`config.mk`:
```
export PLATFORM = ihp-sg13g2
export DESIGN_NAME = output_port_scheduler
export DESIGN_NICKNAME = d
export VERILOG_FILES = /design/src/rtl/output_port_scheduler_pkg.sv /design/src/rtl/output_port_scheduler_rr_pick.sv /design/src/rtl/output_port_scheduler.sv
export SDC_FILE = /design/constraint.sdc
export NUM_CORES = 1
export LEC_CHECK = 0
export BUFFER_PORTS_ARGS = -buffer_cell sg13g2_buf_2
export CAP_MARGIN = 20
export CORE_UTILIZATION = 51
export CTS_CLUSTER_DIAMETER = 50
export CTS_CLUSTER_SIZE = 8
export DETAILED_ROUTE_END_ITERATION = 6
export PLACE_DENSITY = 0.76
export RECOVER_POWER = 100
export SETUP_SLACK_MARGIN = 0.1
export SYNTH_ARGS = -nofsm -noshare
export SYNTH_HDL_FRONTEND = slang
export SYNTH_HIERARCHICAL = 1
export SYNTH_SLANG_ARGS = --single-unit
```
`constraint.sdc`:
```
create_clock -name clk -period 4.3 [get_ports clk]
set_clock_uncertainty 0.2 [all_clocks]
set_input_delay 0.645 -clock clk [delete_from_list [all_inputs] [get_ports clk]]
set_output_delay 0.645 -clock clk [all_outputs]
set_load 0.01 [all_outputs]
```
`src/rtl/output_port_scheduler_pkg.sv`:
```
// Shared flit-id encodings, port indices and scheduler state type for the 5-port router.
// Port order everywhere is {S,W,E,N,L}, with L at bit 0.
package output_port_scheduler_pkg;

    localparam logic [2:0] FLIT_HEADER = 3'd1;
    localparam logic [2:0] FLIT_BODY   = 3'd2;
    localparam logic [2:0] FLIT_TAIL   = 3'd3;

    localparam int PORT_L = 0;
    localparam int PORT_N = 1;
    localparam int PORT_E = 2;
    localparam int PORT_W = 3;
    localparam int PORT_S = 4;

    typedef enum logic {
        IDLE   = 1'b0,
        LOCKED = 1'b1
    } state_t;

    // Round-robin successor of a port index, wrapping S back to L.
    function automatic logic [2:0] next_port(input logic [2:0] p);
        return (p >= 3'(PORT_S)) ? 3'(PORT_L) : p + 3'd1;
    endfunction

endpackage

```
`src/rtl/output_port_scheduler_rr_pick.sv`:
```
// rr_pick5: combinational 5-way round-robin picker, one-hot result; first requester at or after rr_ptr.
// Pointer values 5..7 are treated as 0.
module rr_pick5 (
    input  logic [4:0] req,
    input  logic [2:0] rr_ptr,
    output logic [4:0] pick
);

    logic [2:0] ptr;
    logic [9:0] rot_req;
    logic [4:0] low;
    logic [9:0] back;

    assign ptr = (rr_ptr > 3'd4) ? 3'd0 : rr_ptr;

    // Rotate so rr_ptr lands at bit 0, isolate the lowest set bit, rotate back.
    assign rot_req = {req, req} >> ptr;
    assign low     = rot_req[4:0] & (~rot_req[4:0] + 5'd1);
    assign back    = {low, low} << ptr;
    assign pick    = back[9:5];

endmodule

```
`src/rtl/output_port_scheduler.sv`:
```
// Wormhole output-port scheduler: round-robin grant held HEADER..TAIL, flits gated by downstream credits.
// Grant one cycle after request; xfer is combinational and stalls at zero credits. Watchdog: ARB_WATCHDOG_EN.
module output_port_scheduler
    import output_port_scheduler_pkg::*;
#(
    parameter int CREDITS    = 4,
    parameter int CW         = 3,
    parameter int WDOG_LIMIT = 256
) (
    input  logic          clk,
    input  logic          rst,
    input  logic [4:0]    req,
    input  logic [14:0]   flit_id,
    input  logic          credit_ret,
    output logic [4:0]    grant,
    output logic          xfer,
    output logic [CW-1:0] credits,
    output logic          busy,
    output logic          cred_err,
    output logic          wdog_err
);

    localparam logic [CW-1:0] CRED_MAX = CW'(CREDITS);

    state_t     state;
    logic [2:0] rr_ptr;
    logic [4:0] pick;
    logic [2:0] g_idx;
    logic       req_g;
    logic [2:0] flit_g;
    logic       tail_xfer;
    logic       wdog_fire;
    logic       release_port;

    rr_pick5 u_pick (
        .req    (req),
        .rr_ptr (rr_ptr),
        .pick   (pick)
    );

    always_comb begin
        g_idx  = 3'd0;
        req_g  = 1'b0;
        flit_g = 3'd0;
        for (int i = 0; i < 5; i++) begin
            if (grant[i]) begin
                g_idx  = 3'(i);
                req_g  = req[i];
                flit_g = flit_id[i*3 +: 3];
            end
        end
    end

    // No credit_ret term here: a returned credit is only usable from the next cycle.
    assign xfer      = (state == LOCKED) && req_g && (credits != '0);
    assign tail_xfer = xfer && (flit_g == FLIT_TAIL);

`ifdef ARB_WATCHDOG_EN
    localparam int WW = $clog2(WDOG_LIMIT + 1);
    logic [WW-1:0] wdog_cnt;

    assign wdog_fire = (state == LOCKED) && !xfer && (wdog_cnt == WW'(WDOG_LIMIT - 1));

    // Held at zero through IDLE, so every LOCKED entry starts from zero.
    always_ff @(posedge clk or posedge rst) begin
        if (rst) begin
            wdog_cnt <= '0;
            wdog_err <= 1'b0;
        end else begin
            if (state == IDLE || xfer)
                wdog_cnt <= '0;
            else
                wdog_cnt <= wdog_cnt + WW'(1);
            if (wdog_fire)
                wdog_err <= 1'b1;
        end
    end
`else
    logic unused_wdog_limit;
    assign unused_wdog_limit = (WDOG_LIMIT != 0);
    assign wdog_fire = 1'b0;
    assign wdog_err  = 1'b0;
`endif

    assign release_port = tail_xfer || wdog_fire;

    always_ff @(posedge clk or posedge rst) begin
        if (rst) begin
            state  <= IDLE;
            grant  <= '0;
            busy   <= 1'b0;
            rr_ptr <= 3'd0;
        end else begin
            case (state)
                IDLE: begin
                    if (req != '0) begin
                        state <= LOCKED;
                        grant <= pick;
                        busy  <= 1'b1;
                    end
                end
                LOCKED: begin
                    if (release_port) begin
                        state  <= IDLE;
                        grant  <= '0;
                        busy   <= 1'b0;
                        rr_ptr <= next_port(g_idx);
                    end
                end
                default: begin
                    state <= IDLE;
                    grant <= '0;
                    busy  <= 1'b0;
                end
            endcase
        end
    end

    always_ff @(posedge clk or posedge rst) begin
        if (rst) begin
            credits  <= CRED_MAX;
            cred_err <= 1'b0;
        end else if (xfer && !credit_ret) begin
            credits <= credits - CW'(1);
        end else if (!xfer && credit_ret) begin
            if (credits == CRED_MAX)
                cred_err <= 1'b1;
            else
                credits <= credits + CW'(1);
        end
    end

endmodule

```
# After elaboration in Yosys (flattened, before gate mapping)
# Index checks and enable logic that the tools add are counted.
# classes
n_reduce_logical	14
magnitude_cmp	2
muxes	28
n_mul	0
div	0
addsub	4
shift	2
eq_ne	5
bitwise_logic	4
# ops
operator	count
$mux 3	13
$mux 1	10
$mux 5	2
$pmux 5 s2	1
$shl 10x3->10	1
$shr 10x3->5	1
$add 3x1->3 const B	2
$reduce_and 2->1	3
$add 5x1->5 const B	1
$and 5x5->5	1
$logic_and 1x1->1	5
$not 5->5	1
$reduce_bool 5->1	1
$ne 2x2->1 const B	2
$pmux 1 s2	2
$eq 3x2->1 const B	1
$eq 3x3->1 const B	1
$ge 3x3->1 const B	1
$gt 3x3->1 const B	1
$reduce_and 3->1	1
$reduce_bool 3->1	1
$sub 3x1->3 const B	1
$logic_not 1->1	2
$ne 2x1->1 const B	1
other kinds (2)	3
# word_totals
romBits	0
ram_bits	0
inputBits	23
memories	0
output_inout_bits	12
ff_bits	14
latch_bits	0
wordCells	65

# Depth between registers and ports, before layout
# Gate-level depths: netlist (run 1).
# depth
word_depth	11
depth_mapped	11
ltp_nobuf	9

# By module
# Netlist (run 1), hierarchy kept.
# modules_own_cells
module	area_each_um2	seq_area_each_um2	cells_each	n_inst
output_port_scheduler	1446.0	685.8	95	1
rr_pick5	1168.2	0.0	108	1

# Worst setup path before layout (run 1)
# Ideal clock, no wire load.
# synth_path
path_type	input -> output
startpoint	input port req[4]
endpoint	output port xfer
setup_slack_ps	2254
cell_stages	4
arrival_time_ps	1201
t_required_ps	3455
n_path_buf	0
path_cell_list	inv_1 > a221oi_1 > nand3_1 > inv_1
# synth_via
elab_chain_cells	3
# synth_lines
item	line_no	text
from (decl)	output_port_scheduler.sv:12	input logic [4:0] req,
$mux 1	output_port_scheduler.sv:46	if (grant[i]) begin
$logic_and 1x1->1 (2 in a row)	output_port_scheduler.sv:55	assign xfer = (state == LOCKED) && req_g && (credits != '0);
to (decl)	output_port_scheduler.sv:16	output logic xfer,
# Every way passes these cells.

# Final worst setup path (run 1)
# layout_path
startpoint	input port req[0]
endpoint	output port xfer
# layout_via
elab_chain_cells	7
# layout_lines
item	line_no
$mux 1 (5 in a row)	output_port_scheduler.sv:46
$logic_and 1x1->1 (2 in a row)	output_port_scheduler.sv:55
# Every way passes these cells.

==> results of run 1 <==
==> cells by family after synthesis <==
| group | Yosys count | share of synthesized area |
|---|---|---|
| AO/OA/AOI/OAI | 56 | 0.221 |
| XOR/XNOR | 3 | 0.0167 |
| buffers and inverters | 25 | 0.0895 |
| flip-flops | 14 | 0.262 |
| multiplexers | 13 | 0.0916 |
| other | 1 | 0.00278 |
| AND/OR/NAND/NOR | 91 | 0.316 |
==> registers in the layout (all words and copies together), names as in the netlist <==
| register | cells |
|---|---|
| grant | 5 |
| credits | 3 |
| rr_ptr | 3 |
| busy | 1 |
| state | 1 |
| cred_err | 1 |
==> through the flow <==
step,hold WS (ns),instances,area [µm²]
2_1_floorplan,0.0791,203,2610
3_3_place_gp,0.0744,243,2880
3_5_place_dp,0.0757,243,2880
4_1_cts,0.0909,246,2930
5_1_grt,0.113,246,2900
6_report,0.0843,246,2900
==> worst max-delay path, cell delays in order <==
cell and delay, ns:
buf_1 0.08, buf_1 0.17, nand3b_1 0.12, nand3_1 0.08
nand3_1 0.21, inv_1 0.15, buf_1 0.12
==> cell usage after synthesis, types with 3 or more instances <==
library cell,instances,share of area
nand3b_1,4,0.019
nand3_1,7,0.024
nand2_1,24,0.067
nor3_1,3,0.010
o21ai_1,20,0.069
and2_1,3,0.010
nand4_1,6,0.025
dfrbpq_1,14,0.26
mux2_1,11,0.076
nand2b_1,7,0.024
a221oi_1,10,0.056
buf_1,3,0.0083
nor2b_1,9,0.031
a22oi_1,9,0.037
a21oi_1,17,0.059
nor2_1,12,0.033
or2_1,5,0.017
inv_1,16,0.033
nor2_2,3,0.012
==> layer usage <==
metal / vias to the layer above / routed length, µm
Metal1: 821 / -
Metal2: 705 / 3050
Metal4: 0 / 103
Metal3: 21 / 2350
Metal5: - / 0
==> how the worst max path moves through the flow <==
stage	to	cells after the start
floorplan	xfer	4
global placement	xfer	7
detailed placement	xfer	7
CTS	xfer	7
global route	xfer	7
finish	xfer	7
==> area by class of cell <==
class,instances,area (µm²)
Inverter,16,87.1
Clock buffer,3,43.5
Sequential cell,14,686
Multi-Input combinational cell,163,1680
Timing Repair Buffer,49,394
Fill cell,292,1940
Tie cell,1,7.26
==> power breakdown <==
part	internal [mW]	total [mW]	switching [mW]
sequential	0.254	0.297	0.0433
clock	0.0257	0.0503	0.0245
combinational	0.207	0.489	0.282
==> impl_metrics.env, run 1 <==
export IMPL_cap_viol_max_count=0
export IMPL_p_leak_nw=129
export IMPL_wl_um=5500
export IMPL_holdPathEnd="cred_err"
export IMPL_cts_repair_resized=0
export IMPL_syn_area_per_cell_um2=12.9
export IMPL_finalPower_mw=0.837
export IMPL_worstPathMaxFanout=7
export IMPL_drive_above_1_share=0.122
export IMPL_cts_buffers_inserted=3
export IMPL_fp_dieW_um=107
export IMPL_postCtsSetupBuffers=0
export IMPL_period_needed_ns=2.42
export IMPL_h_tree_depth=1
export IMPL_layout_common_cells="28 x buf_1, 24 x nand2_1, 21 x buf_2"
export IMPL_setup_worst_path_start="req[0]"
export IMPL_synthFlopType="dfrbpq_1"
export IMPL_antenna_found_initial=0
export IMPL_setup_slack_ns=1.88
export IMPL_synth_area_mm2=0.00261
export IMPL_drt_iter0_markers=100
export IMPL_grtUsagemetal2=0.185
export IMPL_grt_max_degree=9
export IMPL_outcome="finished, final reports clean"
export IMPL_dieHeight_um=107
export IMPL_routedWlPerCell_um=22.4
export IMPL_tap_cells=0
export IMPL_nNetsFinal=271
export IMPL_p_per_area_mw_per_mm2=289
export IMPL_clockBufferDepth=2
export IMPL_finalSetupViolations=0
export IMPL_cts_hold_buffers_added=0
export IMPL_tightest_slew_ns=0.391
export IMPL_holdPathStages=1
export IMPL_hold_class="reg2reg"
export IMPL_drv_fanout=0
export IMPL_syn_nets=226
export IMPL_coreArea_mm2=0.00483
export IMPL_antenna_left=0
export IMPL_vias=1547
export IMPL_top_usage_layer="Metal2"
export IMPL_dieArea_mm2=0.0114
export IMPL_slew_headroom=0.844
export IMPL_cts_tree="done"
export IMPL_ys_warn_count=4
export IMPL_cp_arrival_ns=1.58
export IMPL_synth_seq_area_share=0.262
export IMPL_tns_ns=0
export IMPL_via_per_inst=6.29
export IMPL_final_util=0.599
export IMPL_regToRegSetupSlack_ns=2.09
export IMPL_rows=18
export IMPL_reg2reg_to="grant[4]"
export IMPL_track_usage=0.0714
export IMPL_endpoint_kind="output pin"
export IMPL_firstDrtPassIters=4
export IMPL_numClockSinks=14
export IMPL_grt_pass1_wl_um=9220
export IMPL_post_place_ws_ns=1.91
export IMPL_peakVddDrop_mv=2.49
export IMPL_rsz0062_at_grt="no"
export IMPL_numPortBuffers=33
export IMPL_dp_hpwl_um=4540
export IMPL_hp_start="cred_err"
export IMPL_synthToLayoutAreaGrowth_pct=10.8
export IMPL_route_detailed_drc=0
export IMPL_synthCells=203
export IMPL_use_metal3=0.110
export IMPL_gp_congestion=0.501
export IMPL_synth_cell_types=33
export IMPL_layout_commonest_cell="buf_1"
export IMPL_clk_pin_slew_ns=0.05
export IMPL_required_ns=3.45
export IMPL_fmax_mhz=413
export IMPL_worst_r2r_cell_count=11
export IMPL_final_hold_viol_count=0
export IMPL_cp_start_kind="primary input"
export IMPL_num_antenna_cells=0
export IMPL_clk_latency_ns=0.17
export IMPL_crit_type="in2out"
export IMPL_drv_slew=0
export IMPL_fin_crit_sh=0.564
export IMPL_synth_seq_cells=14
export IMPL_grt_pass1_vias=1582
export IMPL_ios=35
export IMPL_rr_startpoint="rr_ptr[0]"
export IMPL_gr_usage_metal4=0
export IMPL_start_util=0.541
export IMPL_grt_ovfl_total=0
export IMPL_cts_root_buf="buf_4"
No activity file was read; power rests on OpenSTA's default activity.
==> run 2: changes to the inputs <==
--- a/config.mk
+++ b/config.mk
@@ -5,13 +5,14 @@
 export SDC_FILE = /design/constraint.sdc
 export NUM_CORES = 1
 export LEC_CHECK = 0
+export ABC_AREA = 1
 export BUFFER_PORTS_ARGS = -buffer_cell sg13g2_buf_2
 export CAP_MARGIN = 20
 export CORE_UTILIZATION = 51
 export CTS_CLUSTER_DIAMETER = 50
 export CTS_CLUSTER_SIZE = 8
 export DETAILED_ROUTE_END_ITERATION = 6
-export PLACE_DENSITY = 0.76
+export PLACE_DENSITY = 0.77
 export RECOVER_POWER = 100
 export SETUP_SLACK_MARGIN = 0.1
 export SYNTH_ARGS = -nofsm -noshare
==> constraint.sdc (replaced) <==
create_clock -name clk -period 2.4 [get_ports clk]
set_clock_uncertainty 0.2 [all_clocks]
set_input_delay 0.36 -clock clk [delete_from_list [all_inputs] [get_ports clk]]
set_output_delay 0.36 -clock clk [all_outputs]
set_load 0.01 [all_outputs]
==> run 2 against run 1 <==
Net effect: global-route usage shrank 0.65 points; design area shrank 12%; critical path type is now reg2reg; die area shrank 9.2%; sequential share of layout area grew 3.4 points; worst setup slack lost 1.5 ns; combinational power shrank 92%; cell count shrank 4.9%.
==> impl_metrics.env, run 2 <==
export IMPL_gr_usage_metal4=0.00235
export IMPL_setup_slack_ns=0.373
export IMPL_worstPathMaxFanout=8
export IMPL_rr_startpoint="rr_ptr[2]"
export IMPL_synth_seq_area_share=0.303
export IMPL_endpoint_kind="register"
export IMPL_ys_warn_count=4
export IMPL_h_tree_depth=1
export IMPL_outcome="finished, final reports clean"
export IMPL_start_util=0.531
export IMPL_ys_top_cells_by_area="dfrbpq_1 30%, nand2_1 19%, nand3_1 17%, a21oi_1 3.6%, inv_1 3.4%"
export IMPL_p_per_area_mw_per_mm2=163
export IMPL_final_hold_viol_count=0
export IMPL_postCtsSetupBuffers=0
export IMPL_period_needed_ns=2.03
export IMPL_regMostFlops="grant"
export IMPL_cts_buffers_inserted=3
export IMPL_fp_dieW_um=102
export IMPL_antenna_left=0
export IMPL_drv_fanout=0
export IMPL_slowest_delay_ns=0.28
export IMPL_gp_congestion=0.510
export IMPL_comb_power_share=0.089
export IMPL_drt_iter0_markers=93
export IMPL_dieArea_mm2=0.0103
export IMPL_setup_worst_path_start="rr_ptr[2]"
export IMPL_drive_above_1_share=0.171
export IMPL_coreArea_mm2=0.00426
export IMPL_filler_cell_count=261
export IMPL_nNetsFinal=259
export IMPL_cts_repair_resized=0
export IMPL_syn_area_per_cell_um2=11.5
export IMPL_peakVddDrop_mv=2.81
export IMPL_top_usage_layer="Metal2"
export IMPL_largest_registers="grant: 5 flops, credits: 3 flops, rr_ptr: 3 flops"
export IMPL_dieHeight_um=102
export IMPL_layout_commonest_cell="nand2_1"
export IMPL_numPortBuffers=33
export IMPL_cts_root_buf="buf_2"
export IMPL_routedWlPerCell_um=20.5
export IMPL_cap_viol_max_count=0
export IMPL_ios=35
export IMPL_layout_common_cells="64 x nand2_1, 42 x nand3_1, 25 x buf_2"
export IMPL_drv_slew=0
export IMPL_multi_input_area_mm2=0.00138
export IMPL_fin_crit_sh=0.844
export IMPL_intPower_mw=0.347
export IMPL_regArea_um2=686
export IMPL_slew_headroom=0.910
export IMPL_crit_type="reg2reg"
export IMPL_antenna_found_initial=0
export IMPL_synth_area_mm2=0.00226
export IMPL_cts_tree="done"
export IMPL_grtUsagemetal2=0.165
export IMPL_wl_um=4810
export IMPL_finalSetupViolations=0
export IMPL_via_per_inst=5.91
export IMPL_grt_max_degree=9
export IMPL_synth_most_common_cell="nand2_1"
export IMPL_synth_cell_types=25
export IMPL_route_detailed_drc=0
export IMPL_num_antenna_cells=0
export IMPL_fmax_mhz=493
export IMPL_rsz0062_at_grt="no"
export IMPL_cp_top_family="simple AND/OR/NAND/NOR gates"
export IMPL_required_ns=2.26
export IMPL_syn_nets=219
export IMPL_cp_start_kind="register"
export IMPL_wl_metal4_um=129
export IMPL_hp_start="cred_err"
export IMPL_rows=17
export IMPL_grt_pass1_wl_um=7830
export IMPL_synthCells=196
export IMPL_power_switching_mw=0.0652
export IMPL_crit_chain="inv_4 > nand2_1 > buf_1 > inv_1 > nand2_1 > nand3_1 > nand3_1 > nand2_2 > nor2_1 > nand4_1 > nand3_1 > nand2_1 > a21oi_1 > nand2_1 > nand2_1"
export IMPL_clk_pin_slew_ns=0.07
export IMPL_vias=1383
export IMPL_tap_cells=0
export IMPL_dr_wl_metal3_um=2040
export IMPL_grt_ovfl_total=0
export IMPL_p_seq_frac=0.743
export IMPL_numClockSinks=14
export IMPL_largest_register_ffs=5
export IMPL_use_metal3=0.101
export IMPL_synthFlopType="dfrbpq_1"
export IMPL_tightest_slew_ns=0.226
export IMPL_synth_seq_cells=14
export IMPL_cpMostUsedCell="nand2_1"
export IMPL_firstDrtPassIters=4
export IMPL_p_sw_frac=0.158
export IMPL_cp_arrival_ns=1.89
export IMPL_p_clk_frac=0.168
export IMPL_grt_pass1_vias=1378
export IMPL_hold_class="reg2reg"
export IMPL_dp_hpwl_um=4050
export IMPL_tns_ns=0
export IMPL_slowest_stage="dfrbpq_1"
export IMPL_wl_metal2_um=2640
export IMPL_path_buf_inv=3
export IMPL_cts_hold_buffers_added=0
export IMPL_post_place_ws_ns=0.542
export IMPL_clk_latency_ns=0.17
export IMPL_clockBufferDepth=2
export IMPL_yosys_area_top_type="dfrbpq_1"
export IMPL_p_leak_nw=115
export IMPL_yosys_top_cells_count="60 x nand2_1, 42 x nand3_1, 14 x dfrbpq_1, 14 x inv_1, 9 x a21oi_1"
export IMPL_synthToLayoutAreaGrowth_pct=12.1
export IMPL_track_usage=0.0649
export IMPL_synth_top_area_frac=0.303
[run 2: changes by cell type after synthesis, moves of 9 or more]
cell and change:
a221oi_1 -10, a22oi_1 -9, mux2_1 -11, nand2_1 +36, nand3_1 +35, nor2b_1 -9
o21ai_1 -12
[run 2: area by class of cell]
type	count	share of cell area
Inverter	19	0.0472
Timing Repair Buffer	38	0.125
Clock buffer	3	0.0107
Sequential cell	14	0.271
Tie cell	1	0.00286
Multi-Input combinational cell	159	0.544
[run 2: worst paths after layout]
kind / endpoint / slack [ns] / cells past startpoint
worst min register to register: cred_err / 0.09 / 1
max in group asynchronous: cred_err / 1.38 / 3
worst min-delay path: cred_err / 0.09 / 1
worst max-delay path: grant[2] / 0.37 / 15
min in group asynchronous: credits[0] / 0.32 / 2
worst max register to register: grant[2] / 0.37 / 15
[run 2: routing by layer]
layer	part of all wire	vias to the layer above
Metal1	-	741
Metal5	0	-
Metal4	0.027	0
Metal3	0.42	35
Metal2	0.55	607
[run 2: power by group through the flow]
stage	registers, mW	clock network, mW	logic [mW]
6_report	0.307	0.0693	0.0367
5_1_grt	0.306	0.0787	0.0408
4_1_cts	0.306	0.0721	0.0369
3_5_place_dp	0.314	0	0.0367
3_3_place_gp	0.314	0	0.0352
2_1_floorplan	0.314	0	0.0181
[run 2: cell families after synthesis]
| kind of cell | after synthesis | share of synthesized area |
|---|---|---|
| AO/OA/AOI/OAI | 19 | 0.0811 |
| buffers and inverters | 22 | 0.0730 |
| flip-flops | 14 | 0.303 |
| other | 1 | 0.00321 |
| AND/OR/NAND/NOR | 140 | 0.539 |
[run 2: stage by stage]
step	utilization	cell area (µm²)	hold slack [ns]	cells	total power, mW
floorplan	-	2260	0.0875	196	0.332
global placement	0.599	2550	0.0727	231	0.349
detailed placement	0.599	2550	0.0761	231	0.350
CTS	0.606	2580	0.0975	234	0.415
global route	0.595	2530	0.120	234	0.425
finish	0.595	2530	0.0893	234	0.413
==> run 3: changes to the inputs <==
--- a/config.mk
+++ b/config.mk
@@ -5,14 +5,14 @@
 export SDC_FILE = /design/constraint.sdc
 export NUM_CORES = 1
 export LEC_CHECK = 0
-export ABC_AREA = 1
+export ABC_AREA = 0
 export BUFFER_PORTS_ARGS = -buffer_cell sg13g2_buf_2
 export CAP_MARGIN = 20
 export CORE_UTILIZATION = 51
 export CTS_CLUSTER_DIAMETER = 50
 export CTS_CLUSTER_SIZE = 8
 export DETAILED_ROUTE_END_ITERATION = 6
-export PLACE_DENSITY = 0.77
+export PLACE_DENSITY = 0.79
 export RECOVER_POWER = 100
 export SETUP_SLACK_MARGIN = 0.1
 export SYNTH_ARGS = -nofsm -noshare
==> constraint.sdc (replaced) <==
create_clock -name clk -period 1.7 [get_ports clk]
set_clock_uncertainty 0.2 [all_clocks]
set_input_delay 0.255 -clock clk [delete_from_list [all_inputs] [get_ports clk]]
set_output_delay 0.255 -clock clk [all_outputs]
set_load 0.01 [all_outputs]
==> run 3 against run 2 <==
Net effect: the flow now finishes with violations (setup timing); worst setup slack worse by 0.43 ns; sequential cell count stayed put; sequential power is 150% higher; register-to-register slack worse by 0.43 ns; highest routed layer unchanged; total power grew to 6.1 times the previous value.
==> impl_metrics.env, run 3 (synthesized netlist as in run 1, its figures left out) <==
export IMPL_outcome="finished, violations left"
export IMPL_violations="setup timing"
export IMPL_period_needed_ns=1.76
export IMPL_via_per_inst=6.02
export IMPL_cts_root_buf="buf_4"
export IMPL_required_ns=1.55
export IMPL_use_metal3=0.109
export IMPL_clk_latency_ns=0.18
export IMPL_drv_slew=0
export IMPL_num_antenna_cells=0
export IMPL_drive_above_1_share=0.215
export IMPL_clk_pin_slew_ns=0.05
export IMPL_numClockSinks=14
export IMPL_grt_pass1_wl_um=10200
export IMPL_p_leak_nw=111
export IMPL_cp_start_kind="register"
export IMPL_drv_fanout=0
export IMPL_layout_common_cells="50 x buf_1, 37 x buf_2, 24 x nand2_1"
export IMPL_routedWlPerCell_um=22.5
export IMPL_post_dp_cell_area_mm2=0.00309
export IMPL_start_util=0.541
export IMPL_tap_cells=0
export IMPL_grt_ovfl_total=0
export IMPL_vias=1734
export IMPL_h_tree_depth=1
export IMPL_fin_area_mm2=0.00333
export IMPL_crit_type="reg2reg"
export IMPL_grtUsagemetal2=0.217
export IMPL_wl_um=6470
export IMPL_hold_class="reg2reg"
export IMPL_nNetsFinal=312
export IMPL_placedCellCount=266
export IMPL_largest_register_ffs=5
export IMPL_track_usage=0.0790
export IMPL_route_detailed_drc=0
export IMPL_slew_headroom=0.893
export IMPL_top_usage_layer="Metal2"
export IMPL_tightest_slew_ns=0.268
export IMPL_cts_tree="done"
export IMPL_finalPower_mw=2.52
export IMPL_fmax_mhz=569
export IMPL_gp_congestion=0.491
export IMPL_largest_registers="grant: 5 flops, credits: 3 flops, rr_ptr: 3 flops"
export IMPL_worst_r2r_cell_count=13
export IMPL_firstDrtPassIters=4
export IMPL_fin_crit_sh=1.03
export IMPL_antenna_found_initial=0
export IMPL_antenna_left=0
export IMPL_regMostFlops="grant"
export IMPL_grt_max_degree=9
export IMPL_drt_iter0_markers=156
export IMPL_rsz0062_at_grt="yes"
export IMPL_cts_hold_buffers_added=0
export IMPL_worstPathMaxFanout=5
export IMPL_fin_cells=288
export IMPL_ios=35
export IMPL_coreArea_mm2=0.00483
export IMPL_holdPathStages=1
export IMPL_finalSetupViolations=5
export IMPL_cts_buffers_inserted=3
export IMPL_endpoint_kind="register"
export IMPL_gr_usage_metal4=0.00391
export IMPL_regToRegSetupSlack_ns=-0.06
export IMPL_grt_pass1_vias=1672
export IMPL_dieHeight_um=107
export IMPL_fp_dieW_um=107
export IMPL_cap_viol_max_count=0
export IMPL_reg2reg_to="grant[0]"
export IMPL_rr_startpoint="rr_ptr[0]"
export IMPL_synthToLayoutAreaGrowth_pct=27.5
export IMPL_final_hold_viol_count=0
export IMPL_rows=18
export IMPL_cp_arrival_ns=1.61
export IMPL_post_place_ws_ns=-0.0468
export IMPL_hp_start="cred_err"
export IMPL_dp_hpwl_um=5080
export IMPL_setup_slack_ns=-0.0571
export IMPL_dieArea_mm2=0.0114
export IMPL_clockBufferDepth=2
export IMPL_numPortBuffers=33
export IMPL_layout_commonest_cell="buf_1"
export IMPL_p_per_area_mw_per_mm2=757
export IMPL_holdPathEnd="cred_err"
export IMPL_peakVddDrop_mv=5.88
[run 3: cell types whose count changed in the layout (fill, tap and decap cells not counted), sizes merged, moves of 5 or more]
cell    previous run  this run
nor2               9        15
nand3             42         7
mux2               0        13
o21ai              8        20
a21oi             11        17
a22oi              0         9
nor2b              1        11
or2                0         5
nand2             67        24
a221oi             0        10
buf               41        94
[run 3: worst max path at each step]
stage | depth (start not counted) | to | startpoint
floorplan | 11 | grant[4] | rr_ptr[2]
global placement | 10 | grant[0] | req[4]
detailed placement | 10 | grant[4] | req[2]
CTS | 9 | grant[0] | rr_ptr[0]
global route | 11 | grant[4] | rr_ptr[0]
finish | 13 | grant[0] | rr_ptr[0]
[run 3: timing repair]
action / CTS / global route
gates resized for setup: 3 / 15
setup buffers: 9 / 9
hold endpoints to repair: 0 / 0
pin swaps: 12 / 12
setup endpoints to repair: 6 / 6
[run 3: critical path, stage by stage, from the launching register on]
cell      delay, ns
dfrbpq_2       0.23
buf_1          0.10
buf_8          0.08
mux2_2         0.18
inv_1          0.04
a221oi_1       0.08
buf_2          0.12
nand2b_1       0.16
buf_1          0.10
nor2_1         0.05
a221oi_1       0.07
a21oi_1        0.10
nand2_1        0.06
o21ai_1        0.05
[run 3: routing by layer]
metal,wire [µm],vias to the layer above,part of all wire
Metal4,328,0,0.051
Metal5,0,-,0
Metal3,2590,56,0.40
Metal1,-,900,-
Metal2,3550,778,0.55
[run 3: layout make-up]
class / count / area [µm²]
inverters: 16 / 87.1
flip-flops and latches: 14 / 695
multi-input cells: 163 / 1720
repair buffers: 90 / 777
clock buffers: 4 / 50.8
tie cells: 1 / 7.26
fillers: 262 / 1500
[run 3: metrics by stage]
stage / util / hold WS [ns] / setup TNS [ns]
2_1_floorplan: - / 0.0791 / 0
3_5_place_dp: 0.639 / 0.0767 / -0.0734
4_1_cts: 0.670 / 0.0884 / 0
3_3_place_gp: 0.639 / 0.0727 / -0.00686
5_1_grt: 0.690 / 0.0972 / -0.701
6_report: 0.690 / 0.0895 / -0.173
[run 3: power by group]
part	internal, mW	switching, mW
clock network	0.0719	0.0729
registers	0.650	0.116
logic	0.768	0.843
